===== src/rtl/cla_pkg.sv =====
// Shared constants and FSM state type for the sequential carry-lookahead adder.
package cla_pkg;

    localparam int unsigned CLA_WIDTH = 32;
    localparam int unsigned CLA_GROUP = 4;

    typedef enum logic [1:0] {
        IDLE,
        RUN,
        DONE
    } cla_state_e;

endpackage


===== src/rtl/cla_group.sv =====
// One GROUP-bit carry-lookahead slice: per-bit sums, carry-out and group propagate/generate.
module cla_group #(
    parameter int unsigned GROUP = 4
) (
    input  logic [GROUP-1:0] a,
    input  logic [GROUP-1:0] b,
    input  logic             c_in,
    output logic [GROUP-1:0] s,
    output logic             c_out,
    output logic             p_grp,
    output logic             g_grp
);

    logic [GROUP-1:0] p;
    logic [GROUP-1:0] g;
    logic [GROUP:0]   c;
    logic             gen;
    logic             prop;

    assign p = a ^ b;
    assign g = a & b;

    // Each carry is a flat sum-of-products of generates and propagates, not a ripple chain.
    always_comb begin
        c    = '0;
        c[0] = c_in;
        gen  = 1'b0;
        prop = 1'b1;
        for (int i = 0; i < GROUP; i++) begin
            gen  = g[i];
            prop = p[i];
            for (int j = i - 1; j >= 0; j--) begin
                gen  = gen | (prop & g[j]);
                prop = prop & p[j];
            end
            c[i+1] = gen | (prop & c_in);
        end
        s     = p ^ c[GROUP-1:0];
        c_out = c[GROUP];
        p_grp = prop;
        g_grp = gen;
    end

endmodule


===== src/rtl/cla_seq_adder.sv =====
// Sequential adder/subtractor resolving one GROUP-bit lookahead slice per cycle, LSB slice first.
// Optional signed-overflow output enabled by defining CLA_SEQ_ADDER_OVF_EN.
module cla_seq_adder
    import cla_pkg::*;
#(
    parameter int unsigned WIDTH = CLA_WIDTH,
    parameter int unsigned GROUP = CLA_GROUP
) (
    input  logic             clk,
    input  logic             rst,
    input  logic             in_valid,
    output logic             in_ready,
    input  logic [WIDTH-1:0] a,
    input  logic [WIDTH-1:0] b,
    input  logic             sub,
    input  logic             cin,
    output logic             out_valid,
    input  logic             out_ready,
    output logic [WIDTH-1:0] sum,
    output logic             cout,
`ifdef CLA_SEQ_ADDER_OVF_EN
    output logic             ovf,
`endif
    output logic             zero
);

    localparam int unsigned NG = WIDTH / GROUP;
    localparam int unsigned CW = (NG > 1) ? $clog2(NG) : 1;

    if ((WIDTH % GROUP) != 0 || GROUP == 0) begin : g_width_check
        $error("cla_seq_adder: WIDTH must be a non-zero multiple of GROUP");
    end

    cla_state_e state_q, state_d;
    logic [CW-1:0]    cnt_q, cnt_d;
    logic [WIDTH-1:0] a_q, a_d;
    logic [WIDTH-1:0] b_q, b_d;
    logic             c_q, c_d;
    logic [WIDTH-1:0] res_q, res_d;
    logic [WIDTH-1:0] sum_q, sum_d;
    logic             cout_q, cout_d;
    logic             zero_q, zero_d;
`ifdef CLA_SEQ_ADDER_OVF_EN
    logic             ovf_q, ovf_d;
`endif

    logic [GROUP-1:0] grp_s;
    logic             grp_cout;
    logic             grp_p;
    logic             grp_g;
    logic             carry_next;
    logic [WIDTH-1:0] res_shift;

    // Operand registers shift right each step, so the active slice is always the low GROUP bits.
    cla_group #(
        .GROUP (GROUP)
    ) u_group (
        .a     (a_q[GROUP-1:0]),
        .b     (b_q[GROUP-1:0]),
        .c_in  (c_q),
        .s     (grp_s),
        .c_out (grp_cout),
        .p_grp (grp_p),
        .g_grp (grp_g)
    );

    assign carry_next = grp_g | (grp_p & c_q);
    assign res_shift  = (res_q >> GROUP) | (WIDTH'(grp_s) << (WIDTH - GROUP));

    always_comb begin
        state_d = state_q;
        cnt_d   = cnt_q;
        a_d     = a_q;
        b_d     = b_q;
        c_d     = c_q;
        res_d   = res_q;
        sum_d   = sum_q;
        cout_d  = cout_q;
        zero_d  = zero_q;
`ifdef CLA_SEQ_ADDER_OVF_EN
        ovf_d   = ovf_q;
`endif
        unique case (state_q)
            IDLE: begin
                if (in_valid) begin
                    a_d     = a;
                    b_d     = sub ? ~b : b;
                    c_d     = sub | cin;
                    res_d   = '0;
                    cnt_d   = '0;
                    state_d = RUN;
                end
            end
            RUN: begin
                a_d   = a_q >> GROUP;
                b_d   = b_q >> GROUP;
                c_d   = carry_next;
                res_d = res_shift;
                if (cnt_q == CW'(NG - 1)) begin
                    cnt_d   = '0;
                    state_d = DONE;
                    sum_d   = res_shift;
                    cout_d  = grp_cout;
                    zero_d  = (res_shift == '0);
`ifdef CLA_SEQ_ADDER_OVF_EN
                    // Carry into the MSB recovered from its sum bit and effective operands.
                    ovf_d   = (grp_s[GROUP-1] ^ a_q[GROUP-1] ^ b_q[GROUP-1]) ^ grp_cout;
`endif
                end else begin
                    cnt_d = cnt_q + CW'(1);
                end
            end
            DONE: begin
                if (out_ready) begin
                    state_d = IDLE;
                end
            end
            default: state_d = IDLE;
        endcase
    end

    always_ff @(posedge clk) begin
        if (rst) begin
            state_q <= IDLE;
            cnt_q   <= '0;
            a_q     <= '0;
            b_q     <= '0;
            c_q     <= 1'b0;
            res_q   <= '0;
            sum_q   <= '0;
            cout_q  <= 1'b0;
            zero_q  <= 1'b0;
`ifdef CLA_SEQ_ADDER_OVF_EN
            ovf_q   <= 1'b0;
`endif
        end else begin
            state_q <= state_d;
            cnt_q   <= cnt_d;
            a_q     <= a_d;
            b_q     <= b_d;
            c_q     <= c_d;
            res_q   <= res_d;
            sum_q   <= sum_d;
            cout_q  <= cout_d;
            zero_q  <= zero_d;
`ifdef CLA_SEQ_ADDER_OVF_EN
            ovf_q   <= ovf_d;
`endif
        end
    end

    assign in_ready  = (state_q == IDLE);
    assign out_valid = (state_q == DONE);
    assign sum       = sum_q;
    assign cout      = cout_q;
    assign zero      = zero_q;
`ifdef CLA_SEQ_ADDER_OVF_EN
    assign ovf       = ovf_q;
`endif

endmodule


===== config.mk =====
export PLATFORM = ihp-sg13g2
export DESIGN_NAME = cla_seq_adder
export DESIGN_NICKNAME = d
export VERILOG_FILES = /design/src/rtl/cla_pkg.sv /design/src/rtl/cla_group.sv /design/src/rtl/cla_seq_adder.sv
export SDC_FILE = /design/constraint.sdc
export NUM_CORES = 1
export LEC_CHECK = 0
export BUFFER_PORTS_ARGS = -buffer_cell sg13g2_buf_4
export CORE_MARGIN = 18
export CORE_UTILIZATION = 29
export CTS_CLUSTER_DIAMETER = 120
export DETAILED_ROUTE_END_ITERATION = 7
export PLACE_DENSITY = 0.49
export SYNTH_ARGS = -nofsm -noshare
export SYNTH_HDL_FRONTEND = slang
export SYNTH_HIERARCHICAL = 1
export SYNTH_SLANG_ARGS = --single-unit

===== constraint.sdc =====
create_clock -name clk -period 1.45 [get_ports clk]
set_input_delay 0.145 -clock clk [delete_from_list [all_inputs] [get_ports clk]]
set_output_delay 0.145 -clock clk [all_outputs]
set_load 0.02 [all_outputs]

**Word-level counts from Yosys, hierarchy flattened**

Cells that the tools add are included.

- Word-level logic and storage cells: 70
- Bits of input ports: 70
- Output and inout port bits: 36
- Flip-flop bits (word level): 136

- Bitwise gates (word level): 32
- Mux-type cells: 16
- Reductions and logical operators: 6
- Add/subtract/negate cells: 1
- Equality and inequality tests: 6

Operator list:

| operator | count |
|---|---|
| $pmux 32 s2 | 3 |
| $mux 32 | 4 |
| $logic_not 32->1 | 1 |
| $not 32->32 | 1 |
| $or 28x32->32 | 1 |
| $and 1x1->1 | 16 |
| $or 1x1->1 | 11 |
| $xor 4x4->4 | 2 |
| $mux 2 | 3 |
| $mux 3 | 2 |
| $pmux 2 s3 | 1 |
| $pmux 3 s2 | 1 |
| $and 4x4->4 | 1 |
| $ne 2x2->1 const B | 2 |
| $reduce_and 2->1 | 2 |
| $add 3x1->3 const B | 1 |
| $eq 3x3->1 const B | 1 |
| $reduce_and 3->1 | 1 |
| $eq 2x1->1 const B | 1 |
| $eq 2x2->1 const B | 1 |
| $logic_not 2->1 | 1 |
| $ne 2x1->1 const B | 1 |
| $pmux 1 s2 | 1 |
| $reduce_bool 2->1 | 1 |
| $mux 1 | 1 |

**Depth between registers and ports, before layout**

Gate-level depths: netlist (run 1).

- Depth after elaboration: 8
- Depth in mapped cells: 8

**Hierarchy**

The synthesis (run 1) kept the hierarchy.

By module, submodules not included:

| module | cells each | times used | seq. area each (µm²) | area an instance (µm²) |
|---|---|---|---|---|
| cla_seq_adder | 697 | 1 | 6,466.5 | 12,094.2 |
| cla_group | 39 | 1 | 0.0 | 391.8 |

**Worst setup path before layout (run 1)**

OpenSTA, ideal clock, no wires.

- Kind: flip-flop to flip-flop
- Start: register a_q[3]
- End: register zero_q (netlist: zero)
- Data required time: 1,321 ps
- Setup time: 129 ps
- Setup slack: 163 ps
- Buffers on the path: 0
- Arrival: 1,158 ps
- Stages on the path, launching flop included: 9
- Cells stage by stage: dfrbpq_1 -> xnor2_1 -> nor2b_1 -> a221oi_1 -> and4_1 -> nor4_1 -> and4_1 -> nand4_1 -> o21ai_1

- Word-level cells in the longest chain between the ends: 4

RTL lines:

| element | RTL line | text |
|---|---|---|
| from (decl) | cla_seq_adder.sv:36 | `logic [WIDTH-1:0] a_q, a_d;` |
| from (signal assigned) | cla_seq_adder.sv:126 | `a_q <= '0;` |
| from (signal assigned) | cla_seq_adder.sv:139 | `a_q <= a_d;` |
| $xor 4x4->4 | cla_group.sv:20 | `assign p = a ^ b;` |
| $xor 4x4->4 | cla_group.sv:38 | `s = p ^ c[GROUP-1:0];` |
| named net grp_s[3] | cla_seq_adder.sv:47 | `logic [GROUP-1:0] grp_s;` |
| $or 28x32->32 | cla_seq_adder.sv:68 | `assign res_shift = (res_q >> GROUP) \| (WIDTH'(grp_s) << (WIDTH - GROUP));` |
| $logic_not 32->1 | cla_seq_adder.sv:104 | `zero_d = (res_shift == '0);` |
| to (signal assigned) | cla_seq_adder.sv:145 | `zero_q <= zero_d;` |
| to (decl) | cla_seq_adder.sv:42 | `logic zero_q, zero_d;` |

The timed path passes the listed nets, and every way through them passes these cells.
A chain may end at the register's enable or synchronous reset.

**Worst setup path after layout (run 1)**

- Start: register b_q[3]
- End: register zero_q (netlist: zero)

- Word-level cells in the longest chain between the ends: 4

RTL lines:

| element | RTL line | text |
|---|---|---|
| from (decl) | cla_seq_adder.sv:37 | `logic [WIDTH-1:0] b_q, b_d;` |
| from (signal assigned) | cla_seq_adder.sv:127 | `b_q <= '0;` |
| from (signal assigned) | cla_seq_adder.sv:140 | `b_q <= b_d;` |
| $xor 4x4->4 | cla_group.sv:20 |  |
| $xor 4x4->4 | cla_group.sv:38 |  |
| named net grp_s[3] | cla_seq_adder.sv:47 |  |
| $or 28x32->32 | cla_seq_adder.sv:68 |  |
| $logic_not 32->1 | cla_seq_adder.sv:104 |  |

The timed path passes the listed nets, and every way through them passes these cells.

==> results by group, run 1 <==
Power
  – Combinational power share: just under 8%
  – Switching power of the nets: 1.87 mW
  – Clk network pwr share: 43.2%
  – Switching share of power: 17.5%
  – Worst vdd ir: approximately 0.0057 V
  – Internal power: ~9 mW
  – Static Leak: 1690 nW
  – Seq pwr share: 48.9%
  – Pwr dens: 646 mW/mm^2

STA
  – Setup TNS: 0 ps
  – Worst hold slack: 32.7 ps
  – Max Slew Vio Count: 0
  – Clock Skew: 6.73 ps
  – RSZ-0062 raised after global routing: yes
  – Fin crit share: approximately 92%
  – Final Hold Fails: 0
  – Fmax: 0.749 GHz
  – Max-fanout violation count: 1
  – Worst Tran Pin Value: 327 ps
  – Relative slew slack: 87.0%
  – Post-route minimum period: 1340 ps
  – Fin worst setup slack: between 100 and 150 ps
  – Setup Viol. Count Final: 0

Critical path
  – CP Launch Type: flop
  – CP Class: flop to flop
  – Required time worst endpoint: 1680 ps
  – CP arrival: 1570 ps
  – Worst Setup End Kind: flop
  – Crit Path Max Fanout: 6

Floorplan
  – Die X: around 240 microns
  – CORE AREA: between 0.04 and 0.05 sq mm
  – N_taps: 0
  – I/O pins: between 100 and 150
  – Vert. Die Dim: 244 microns
  – Row count: 54
  – Initial Utilization: roughly 30%
  – Die area: 0.0593 sq mm

CTS
  – CTS clk-pin slew, worst paths: 20 ps
  – CTS tree: built
  – Total CTS buffers: 49
  – Clock Latency Late Sink: 370 ps
  – Clk sinks: ~130
  – H-tree Lvls: 5
  – Largest buffer count on any clock path: 3
  – Root Driver: buf_8

Final layout
  – Share of cells above drive strength 1: 20.4%
  – Net count, final: approximately 1.1k
  – Fillers: 2744
  – Cell Count, Final, Fillers Out: 1069
  – Final design area excluding fillers: between 0.015 and 0.02 sq mm
  – N_diodes: 0
  – P&R area growth vs syn: 32.7%

Detailed routing
  – Vias: 5590
  – Routed vias/inst: 5.23
  – Post-route ant nets: 0
  – DRC Markers: 0
  – WL final: 25.7 mm
  – First-pass DRT Iterations: 4
  – Drt wl/cell: 24.1 microns
  – DRT iter0 DRCs: 236

Place
  – IO Port Bufs: 105
  – Final RePlAce weighted congestion: between 0.5 and 0.6
  – Post-DP Area: 0.0149 sq mm
  – Pre-CTS setup slack: 42.3 ps
  – Placed insts: 1007
  – Post-DP HPWL: 19.7 mm

Synth
  – Sequential share of the synthesized area: 51.8%
  – Syn Area/Cell: 17.0 sq um
  – Syn Inst Count: 736
  – Warnings, synthesis: 4
  – Synth unique cells: 31
  – Number of register bits inferred by synthesis: approximately 130
  – Cell Area, Synth: 0.0125 sq mm

Global route
  – Grt total ovfl: 0
  – Pin count of the biggest net entering global routing: 17
  – Global-route wire length before repair: about 40 mm
  – Vias in the first global route: 6161
  – Initial antenna violation count: 0
  – GRT Resource Usage Total: under 10%

Min path
  – Worst min path class: primary input to flop

Outcome
  – Failing checks: fanout limit
  – Status: finished, violations left

Run
  – Max Cap Viol: 0
## layout make-up
type / instances / area (sq um) / area share, %
Clock buffer: 49 / 1500 / 9.08
Clock inverter: 4 / 21.8 / 0.131
Inverter: 32 / 174 / 1.05
Multi-Input combinational cell: 510 / 5000 / 30.2
Sequential cell: 132 / 6470 / 39.1
Tie cell: 132 / 958 / 5.78
Timing Repair Buffer: 210 / 2430 / 14.7
## state kept, by name, indices dropped and copies added (netlist names)
name,count
sum,32
state_q,2
res_q,28
cnt_q,3
c_q,1
cout,1
zero,1
a_q,32
b_q,32
## cell usage in the layout (no fill, tap or decap)
| cell | Yosys | final |
|---|---|---|
| nor2_1 | 156 | 156 |
| tiehi | 1 | 132 |
| dfrbpq_1 | 132 | 128 |
| buf_4 | 8 | 108 |
| buf_1 | 22 | 76 |
| a22oi_1 | 66 | 66 |
| nor3_1 | 62 | 62 |
| nand2_1 | 45 | 44 |
| a21oi_1 | 37 | 37 |
| inv_1 | 32 | 36 |
| buf_8 | 14 | 36 |
| xnor2_1 | 34 | 34 |
| nand2_2 | 28 | 29 |
| mux2_1 | 29 | 29 |
| buf_2 | 14 | 18 |
| buf_16 | 3 | 16 |
| o21ai_1 | 10 | 10 |
| xor2_1 | 6 | 6 |
| nor4_1 | 7 | 5 |
| dlygate4sd3_1 | 0 | 5 |
| nand3_1 | 4 | 4 |
| and2_1 | 4 | 4 |
| nand4_1 | 4 | 4 |
| dfrbpq_2 | 0 | 4 |
| nor2b_1 | 4 | 3 |
| nor2_2 | 3 | 3 |
| or2_1 | 3 | 3 |
| a21o_1 | 2 | 2 |
| nor4_2 | 0 | 2 |
| and4_1 | 2 | 2 |
| nand2b_2 | 1 | 1 |
| nand2b_1 | 1 | 1 |
| nand3b_1 | 1 | 1 |
| nor2b_2 | 0 | 1 |
| a221oi_1 | 1 | 1 |
## power groups by stage
stage                     Sequential (mW)  Clock (mW)  Combinational, mW
after floorplan                      5.24           0              0.572
after global placement               5.27           0              0.810
after global routing                 5.25        4.88              0.948
after CTS                            5.23        4.71              0.825
after detailed placement             5.27           0              0.812
final                                5.24        4.62              0.838
## synth_stat cells, drive strengths merged
cell | instances | share of area (%)
a221oi | 1 | 0.12
or2 | 3 | 0.22
nand4 | 4 | 0.35
tiehi | 1 | 0.058
nand3 | 4 | 0.29
a21oi | 37 | 2.7
xnor2 | 34 | 4.0
nand2b | 2 | 0.19
nor3 | 62 | 4.5
a21o | 2 | 0.20
inv | 32 | 1.4
and4 | 2 | 0.23
and2 | 4 | 0.29
nand2 | 73 | 5.1
mux2 | 29 | 4.2
buf | 61 | 7.0
nor4 | 7 | 0.61
nor2b | 4 | 0.29
o21ai | 10 | 0.73
dfrbpq | 132 | 52
nor2 | 159 | 9.3
nand3b | 1 | 0.10
xor2 | 6 | 0.70
a22oi | 66 | 5.7
## repair_timing
item,4_1_cts,5_1_grt
endpoints found under the setup margin,0,1
hold buffers,5,0
setup buffers,0,4
hold endpoints to repair,7,0
gates resized for setup,0,8
## metrics by stage
| step | util, % | power, mW |
|---|---|---|
| finish | 39.2 | 10.7 |
| global route | 39.2 | 11.1 |
| CTS | 39.1 | 10.8 |
| detailed placement | 35.3 | 6.08 |
| global placement | 35.3 | 6.08 |
| floorplan | - | 5.82 |
## worst max-delay path, cell delays in order, from the launching register on
cell	delay, ps
dfrbpq_2	180
xnor2_1	190
buf_1	130
o21ai_1	50
and2_1	80
and4_1	120
nor4_2	100
and4_1	160
nand4_1	100
o21ai_1	110
## worst paths after layout
path              startpoint          to  slack [ps]  cells past startpoint
setup / recovery      b_q[3]        zero         110                      9
hold / removal     out_ready  state_q[1]          30                      3
setup reg to reg      b_q[3]        zero         110                      9
hold reg to reg      sum[19]     sum[19]         300                      2
## cells by family (layout without fill, tap and decap cells)
group,count (synthesis),count (layout),synth area share (%)
AND/OR/NAND/NOR,325,325,21.5
buffers and inverters,93,295,8.36
flip-flops,132,132,51.8
AO/OA/AOI/OAI,116,116,9.47
XOR/XNOR,40,40,4.65
multiplexers,29,29,4.21
other,1,132,0.0581
## metal layers
metal / global-route usage [%] / vias to the layer above / routed length (microns)
Metal1: - / 3120 / -
Metal3: 9.70 / 26 / 11400
Metal4: 0 / 2 / 83
Metal2: 14.5 / 2442 / 14300
Metal5: 0 / - / 2
(Power assumes the default switching activity.)
==> inputs of run 2 (changes only) <==
--- a/config.mk
+++ b/config.mk
@@ -5,12 +5,13 @@
 export SDC_FILE = /design/constraint.sdc
 export NUM_CORES = 1
 export LEC_CHECK = 0
+export ABC_AREA = 1
 export BUFFER_PORTS_ARGS = -buffer_cell sg13g2_buf_4
 export CORE_MARGIN = 18
 export CORE_UTILIZATION = 29
 export CTS_CLUSTER_DIAMETER = 120
 export DETAILED_ROUTE_END_ITERATION = 7
-export PLACE_DENSITY = 0.49
+export PLACE_DENSITY = 0.5
 export SYNTH_ARGS = -nofsm -noshare
 export SYNTH_HDL_FRONTEND = slang
 export SYNTH_HIERARCHICAL = 1
==> constraint.sdc (replaced) <==
create_clock -name clk -period 1.4 [get_ports clk]
set_input_delay 0.14 -clock clk [delete_from_list [all_inputs] [get_ports clk]]
set_output_delay 0.14 -clock clk [all_outputs]
set_load 0.02 [all_outputs]
==> results by group, run 2 <==
Synth
  – Sequential share of the synthesized area: 53.6% (was 51.8%)
  – Cell taking the most area after synthesis: dfrbpq_1 (unchanged)
  – Syn Inst Count: 724 (was 736)
  – Number of register bits inferred by synthesis: 132 (unchanged)
  – Most numerous cell in the Yosys netlist: dfrbpq_1 (was nor2_1)
  – Yosys top cell area share: 53.6% (was 51.8%)
  – Cell Area, Synth: 0.0121 sq mm (was 0.0125 sq mm)
  – Warnings, synthesis: 4 (unchanged)
  – Synth cell count leaders: dfrbpq_1 (132), o21ai_1 (126), a21oi_1 (110) (was nor2_1 (156), dfrbpq_1 (132), a22oi_1 (66))
  – Ranking of synthesized cells by area: dfrbpq_1 (54%), o21ai_1 (9.5%), a21oi_1 (8.3%) (was dfrbpq_1 (52%), nor2_1 (9.1%), a22oi_1 (5.7%))
  – Synth unique cells: 25 (was 31)
  – Syn Area/Cell: 16.7 sq um (was 17.0 sq um)
  – Synth Flop Type: dfrbpq_1 (unchanged)

STA
  – Final Hold Fails: 0 (unchanged)
  – Fin crit share: 89.4% (was 92.1%)
  – Max Slew Vio Count: 0 (unchanged)
  – Setup TNS: 0 ps (unchanged)
  – Clock Skew: 4.82 ps (was 6.73 ps)
  – Relative slew slack: 87.0% (about the same)
  – Setup Viol. Count Final: 0 (unchanged)
  – Fmax: 0.799 GHz (was 0.749 GHz)
  – Worst hold slack: 9.14 ps (was 32.7 ps)
  – Max-fanout violation count: 1 (unchanged)
  – Post-route minimum period: 1250 ps (was 1340 ps)
  – RSZ-0062 raised after global routing: no (was yes)
  – Worst Tran Pin Value: 326 ps (was 327 ps)
  – Fin worst setup slack: 148 ps (was 115 ps)

Critical path
  – Reg-to-reg startpoint: state_q[0] (was b_q[3])
  – Worst R2R Path Depth: 6 (was 9)
  – CP Class: flop to flop (unchanged)
  – Critical Path Start: state_q[0] (was b_q[3])
  – Largest delay contributor family on the critical path: compound AO/OA/AOI/OAI gates (was simple AND/OR/NAND/NOR gates)
  – CP bufs+invs: 3 (was 1)
  – Setup crit end: a_q[17] (was zero)
  – R2R setup slack: 150 ps (was 110 ps)
  – Slowest Stage Delay on Critical Path: 310 ps (was 190 ps)
  – CP max-delay cell: o21ai_1 (was xnor2_1)
  – Worst Setup End Kind: flop (unchanged)
  – Required time worst endpoint: 1640 ps (was 1680 ps)
  – CP Launch Type: flop (unchanged)
  – CP arrival: 1490 ps (was 1570 ps)
  – FF-to-FF End: a_q[17] (was zero)
  – Crit-path cells: o21ai_1 > inv_4 > buf_1 > buf_1 > o21ai_1 > a21oi_1 (was xnor2_1 > buf_1 > o21ai_1 > and2_1 > and4_1 > nor4_2 > and4_1 > nand4_1 > o21ai_1)
  – Worst path depth: 6 (was 9)
  – Crit Path Max Fanout: 8 (was 6)

CTS
  – Total CTS buffers: 49 (unchanged)
  – H-tree Lvls: 5 (unchanged)
  – Largest buffer count on any clock path: 3 (unchanged)
  – Clock Latency Late Sink: 370 ps (about the same)
  – Clk sinks: 132 (unchanged)
  – Root Driver: buf_8 (unchanged)
  – CTS clk-pin slew, worst paths: 20 ps (about the same)
  – CTS tree: built (unchanged)

Detailed routing
  – Routed wl Metal3: 11.2 mm (was 11.4 mm)
  – DRC Markers: 0 (unchanged)
  – Routed vias/inst: 5.17 (was 5.23)
  – Metal2 wire length: 12.4 mm (was 14.3 mm)
  – First-pass DRT Iterations: 6 (was 4)
  – Metal4 wire len: 326 microns (was 83 microns)
  – DRT iter0 DRCs: 220 (was 236)
  – Vias: 5586 (was 5590)
  – Drt wl/cell: 22.2 microns (was 24.1 microns)
  – Post-route ant nets: 0 (unchanged)
  – WL final: 23.9 mm (was 25.7 mm)

Final layout
  – FF+latch area: 0.00647 sq mm (about the same)
  – Multi-input logic area: 0.00458 sq mm (was 0.00500 sq mm)
  – Most common cell after layout, fill and taps aside: tiehi (was nor2_1)
  – P&R area growth vs syn: 37.2% (was 32.7%)
  – N_diodes: 0 (unchanged)
  – Fillers: 2575 (was 2744)
  – Share of cells above drive strength 1: 19.1% (was 20.4%)
  – Net count, final: 1148 (was 1137)
  – Commonest cells after routing, fill and taps aside: tiehi (132), dfrbpq_1 (130), o21ai_1 (126) (was nor2_1 (156), tiehi (132), dfrbpq_1 (128))

Power
  – Pwr dens: 673 mW/mm^2 (was 646 mW/mm^2)
  – Worst vdd ir: 0.0112 V (was 0.00567 V)
  – Static Leak: 1620 nW (was 1690 nW)

Floorplan
  – N_taps: 0 (unchanged)
  – Row count: 53 (was 54)
  – CORE AREA: 0.0408 sq mm (was 0.0422 sq mm)
  – Die area: 0.0576 sq mm (was 0.0593 sq mm)
  – I/O pins: 106 (unchanged)
  – Initial Utilization: 29.6% (about the same)
  – Die X: 240 microns (was 244 microns)
  – Vert. Die Dim: 240 microns (was 244 microns)

Global route
  – Global-route wire length before repair: 37.9 mm (was 40.4 mm)
  – Grt total ovfl: 0 (unchanged)
  – Pin count of the biggest net entering global routing: 17 (unchanged)
  – GRT Resource Usage Total: 5.67% (was 5.93%)
  – Vias in the first global route: 5972 (was 6161)
  – Initial antenna violation count: 0 (unchanged)

Outcome
  – Status: finished, violations left (unchanged)
  – Failing checks: fanout limit (unchanged)

Place
  – IO Port Bufs: 105 (unchanged)
  – Post-DP HPWL: 18.4 mm (was 19.7 mm)
  – Pre-CTS setup slack: 64.7 ps (was 42.3 ps)
  – Final RePlAce weighted congestion: 0.502 (was 0.503)

Min path
  – Hold_sp: out_ready (unchanged)
  – Worst min path class: primary input to flop (unchanged)

Run
  – Max Cap Viol: 0 (unchanged)
-- run 2: cell count changes after synthesis, sizes merged, moves of 3 or more --
cell	delta
o21ai	+116
nor2	-101
a21oi	+92
nor3	-60
a22oi	-33
mux2	-29
nor2b	+28
inv	+18
nand2	-15
nor4	-6
and2	-4
nand4	-4
xnor2	-3
-- run 2: layer usage --
metal	share of wire (%)	global-route usage [%]
Metal4	1.4	0.129
Metal3	47	9.52
Metal2	52	13.5
Metal5	0.029	0
-- run 2: how the worst min path moves through the flow --
stage,to,cells past startpoint,slack [ps]
floorplan,a_q[28],2,260
global placement,sum[9],2,280
detailed placement,sum[10],2,280
CTS,state_q[1],3,0.2
global route,state_q[1],3,0.02
finish,state_q[1],3,9
-- run 2: logic make-up after synthesis --
group | Yosys count | synth area share (%)
AOI/OAI and AO/OA | 288 | 23.0
and+or+nand+nor | 156 | 10.3
DFF | 132 | 53.6
buffers and inverters | 109 | 8.47
xor gates and xnor gates | 38 | 4.57
other | 1 | 0.0602
-- run 2: repair_timing --
item / 4_1_cts / 5_1_grt
setup buffers: 0 / 2
endpoints found under the hold margin: 31 / 0
hold buffers: 29 / 0
endpoints found under the setup margin: 0 / 7
resized for setup: 0 / 7
-- run 2: layout make-up --
cell class	count	area share, %
clock buffers	49	9.09
clock inverters	4	0.132
repair buffers	231	16.5
multi-input cells	482	27.7
tie cells	132	5.79
flip-flops and latches	132	39.1
inverters	50	1.76
-- run 2: where the power goes --
part,total [mW],internal [mW],switching (mW)
logic,0.915,0.411,0.504
clock network,4.77,3.39,1.38
registers,5.46,5.37,0.0887
-- run 2: stage by stage --
| stage | util (%) | instance area [sq um] | total power [mW] | std cells |
|---|---|---|---|---|
| after global routing | 40.6 | 16600 | 11.6 | 1080 |
| after CTS | 40.5 | 16500 | 11.2 | 1078 |
| final | 40.6 | 16600 | 11.1 | 1080 |
| after floorplan | - | 13000 | 6.09 | 855 |
| after detailed placement | 35.6 | 14500 | 6.35 | 996 |
| after global placement | 35.6 | 14500 | 6.35 | 996 |
-- run 2: worst reg2reg max path: stages (launching register included) --
cell	delay (ps)
dfrbpq_1	230
o21ai_1	310
inv_4	110
buf_1	160
buf_1	170
o21ai_1	110
a21oi_1	50
==> inputs of run 3 (changes only) <==
--- a/config.mk
+++ b/config.mk
@@ -7,6 +7,7 @@
 export LEC_CHECK = 0
 export ABC_AREA = 1
 export BUFFER_PORTS_ARGS = -buffer_cell sg13g2_buf_4
+export CORE_ASPECT_RATIO = 0.6
 export CORE_MARGIN = 18
 export CORE_UTILIZATION = 29
 export CTS_CLUSTER_DIAMETER = 120
==> results by group, run 3 (synthesis results as in run 2) <==
Outcome
  – Status: finished, violations left (unchanged)
  – Failing checks: fanout limit (unchanged)

Floorplan
  – I/O pins: 106 (unchanged)
  – Die area: 0.0581 sq mm (was 0.0576 sq mm)
  – CORE AREA: 0.0408 sq mm (about the same)
  – N_taps: 0 (unchanged)
  – Vert. Die Dim: 194 microns (was 240 microns)
  – Row count: 41 (was 53)
  – Initial Utilization: 29.6% (about the same)
  – Die X: 299 microns (was 240 microns)

STA
  – RSZ-0062 raised after global routing: yes (was no)
  – Worst Tran Pin Value: 244 ps (was 326 ps)
  – Clock Skew: 6.83 ps (was 4.82 ps)
  – Fmax: 0.789 GHz (was 0.799 GHz)
  – Fin worst setup slack: 132 ps (was 148 ps)
  – Post-route minimum period: 1270 ps (was 1250 ps)
  – Max-fanout violation count: 1 (unchanged)
  – Max Slew Vio Count: 0 (unchanged)
  – Worst hold slack: 28.8 ps (was 9.14 ps)
  – Fin crit share: 90.6% (was 89.4%)
  – Relative slew slack: 90.3% (was 87.0%)
  – Setup Viol. Count Final: 0 (unchanged)
  – Final Hold Fails: 0 (unchanged)

Detailed routing
  – Vias: 5608 (was 5586)
  – Routed vias/inst: 5.14 (was 5.17)
  – DRC Markers: 0 (unchanged)
  – First-pass DRT Iterations: 4 (was 6)
  – Drt wl/cell: 22.9 microns (was 22.2 microns)
  – Post-route ant nets: 0 (unchanged)
  – WL final: 25.0 mm (was 23.9 mm)
  – DRT iter0 DRCs: 157 (was 220)

Critical path
  – Worst Setup End Kind: flop (unchanged)
  – CP Launch Type: flop (unchanged)
  – CP Class: flop to flop (unchanged)
  – CP arrival: 1520 ps (was 1490 ps)
  – Required time worst endpoint: 1650 ps (was 1640 ps)
  – Crit Path Max Fanout: 7 (was 8)

Final layout
  – FF+latch area: 0.00647 sq mm (about the same)
  – Share of cells above drive strength 1: 18.9% (was 19.1%)
  – Most common cell after layout, fill and taps aside: tiehi (unchanged)
  – Commonest cells after routing, fill and taps aside: tiehi (132), dfrbpq_1 (129), o21ai_1 (126) (was tiehi (132), dfrbpq_1 (130), o21ai_1 (126))
  – Final design area excluding fillers: 0.0166 sq mm (about the same)
  – Net count, final: 1159 (was 1148)
  – P&R area growth vs syn: 37.9% (was 37.2%)
  – Multi-input logic area: 0.00457 sq mm (was 0.00458 sq mm)
  – N_diodes: 0 (unchanged)
  – Fillers: 2571 (was 2575)

Power
  – Switching power of the nets: 2.02 mW (was 1.97 mW)
  – Pwr dens: 673 mW/mm^2 (about the same)
  – Internal power: 9.18 mW (was 9.17 mW)
  – Seq pwr share: 48.8% (was 49.0%)
  – Static Leak: 1610 nW (was 1620 nW)
  – Worst vdd ir: 0.0109 V (was 0.0112 V)
  – Switching share of power: 18.0% (was 17.7%)
  – Combinational power share: 8.3% (was 8.2%)
  – Clk network pwr share: 42.9% (was 42.8%)

CTS
  – Root Driver: buf_8 (unchanged)
  – Total CTS buffers: 49 (unchanged)
  – CTS clk-pin slew, worst paths: 30 ps (was 20 ps)
  – CTS tree: built (unchanged)
  – Largest buffer count on any clock path: 3 (unchanged)
  – H-tree Lvls: 5 (unchanged)
  – Clk sinks: 132 (unchanged)
  – Clock Latency Late Sink: 370 ps (about the same)

Place
  – IO Port Bufs: 105 (unchanged)
  – Pre-CTS setup slack: -3.33 ps (was 64.7 ps)
  – Post-DP HPWL: 19.3 mm (was 18.4 mm)
  – Final RePlAce weighted congestion: 0.484 (was 0.502)
  – Post-DP Area: 0.0146 sq mm (was 0.0145 sq mm)

Global route
  – Grt total ovfl: 0 (unchanged)
  – Pin count of the biggest net entering global routing: 17 (unchanged)
  – GRT Resource Usage Total: 5.89% (was 5.67%)
  – Initial antenna violation count: 0 (unchanged)
  – Global-route wire length before repair: 39.3 mm (was 37.9 mm)
  – Vias in the first global route: 6196 (was 5972)

Run
  – Max Cap Viol: 0 (unchanged)

Min path
  – Worst min path class: primary input to flop (unchanged)
-- run 3: cell types whose count changed in the layout (fill, tap and decap cells not counted), sizes merged --
cell         change
buf             +10
dlygate4sd3      +1
-- run 3: layer usage --
layer / vias up / wire length (microns) / track usage (%)
Metal2: 2427 / 11900 / 12.4
Metal4: 0 / 135 / 0
Metal1: 3152 / - / -
Metal5: - / 0 / 0
Metal3: 29 / 12900 / 11.2
-- run 3: worst paths after layout --
kind / start / endpoint / slack, ps / cells after the start
max: state_q[0] / res_q[8] / 130 / 6
min: a[2] / a_q[2] / 30 / 3
max reg2reg: state_q[0] / res_q[8] / 130 / 6
min reg2reg: sum[11] / sum[11] / 290 / 2
-- run 3: metrics by stage --
stage | total power, mW | instances | setup TNS (ps) | util [%]
after floorplan | 6.09 | 855 | 0 | -
after global placement | 6.37 | 1006 | 0 | 35.8
after detailed placement | 6.37 | 1007 | -3.33 | 35.8
after CTS | 11.3 | 1090 | 0 | 40.8
after global routing | 11.6 | 1091 | -38.0 | 40.8
final | 11.2 | 1091 | 0 | 40.8
-- run 3: what timing repair did --
item,4_1_cts,5_1_grt
pin swaps,0,1
endpoints found under the hold margin,29,0
gates resized for setup,1,7
gates cloned,0,0
setup buffers,0,1
hold buffers,30,0
endpoints found under the setup margin,1,5
-- run 3: layout make-up --
class                   instances  share of cell area [%]
clock buffers                  49                    9.04
clock inverters                 4                   0.131
inverters                      50                    1.76
multi-input cells             482                    27.5
flip-flops and latches        132                    38.9
tie cells                     132                    5.76
repair buffers                242                    16.9
-- run 3: power groups by stage --
| stage | registers [mW] | clock network [mW] | logic, mW |
|---|---|---|---|
| global placement | 5.50 | 0 | 0.871 |
| CTS | 5.46 | 4.87 | 0.931 |
| detailed placement | 5.50 | 0 | 0.871 |
| finish | 5.46 | 4.81 | 0.928 |
| global route | 5.48 | 5.08 | 1.06 |
| floorplan | 5.47 | 0 | 0.618 |
-- run 3: worst max-delay path, stage by stage, from the launching register on --
cell and delay (ps):
dfrbpq_1 220, o21ai_1 190, buf_1 200, buf_1 220
buf_1 180, a22oi_1 90, nor2_1 60
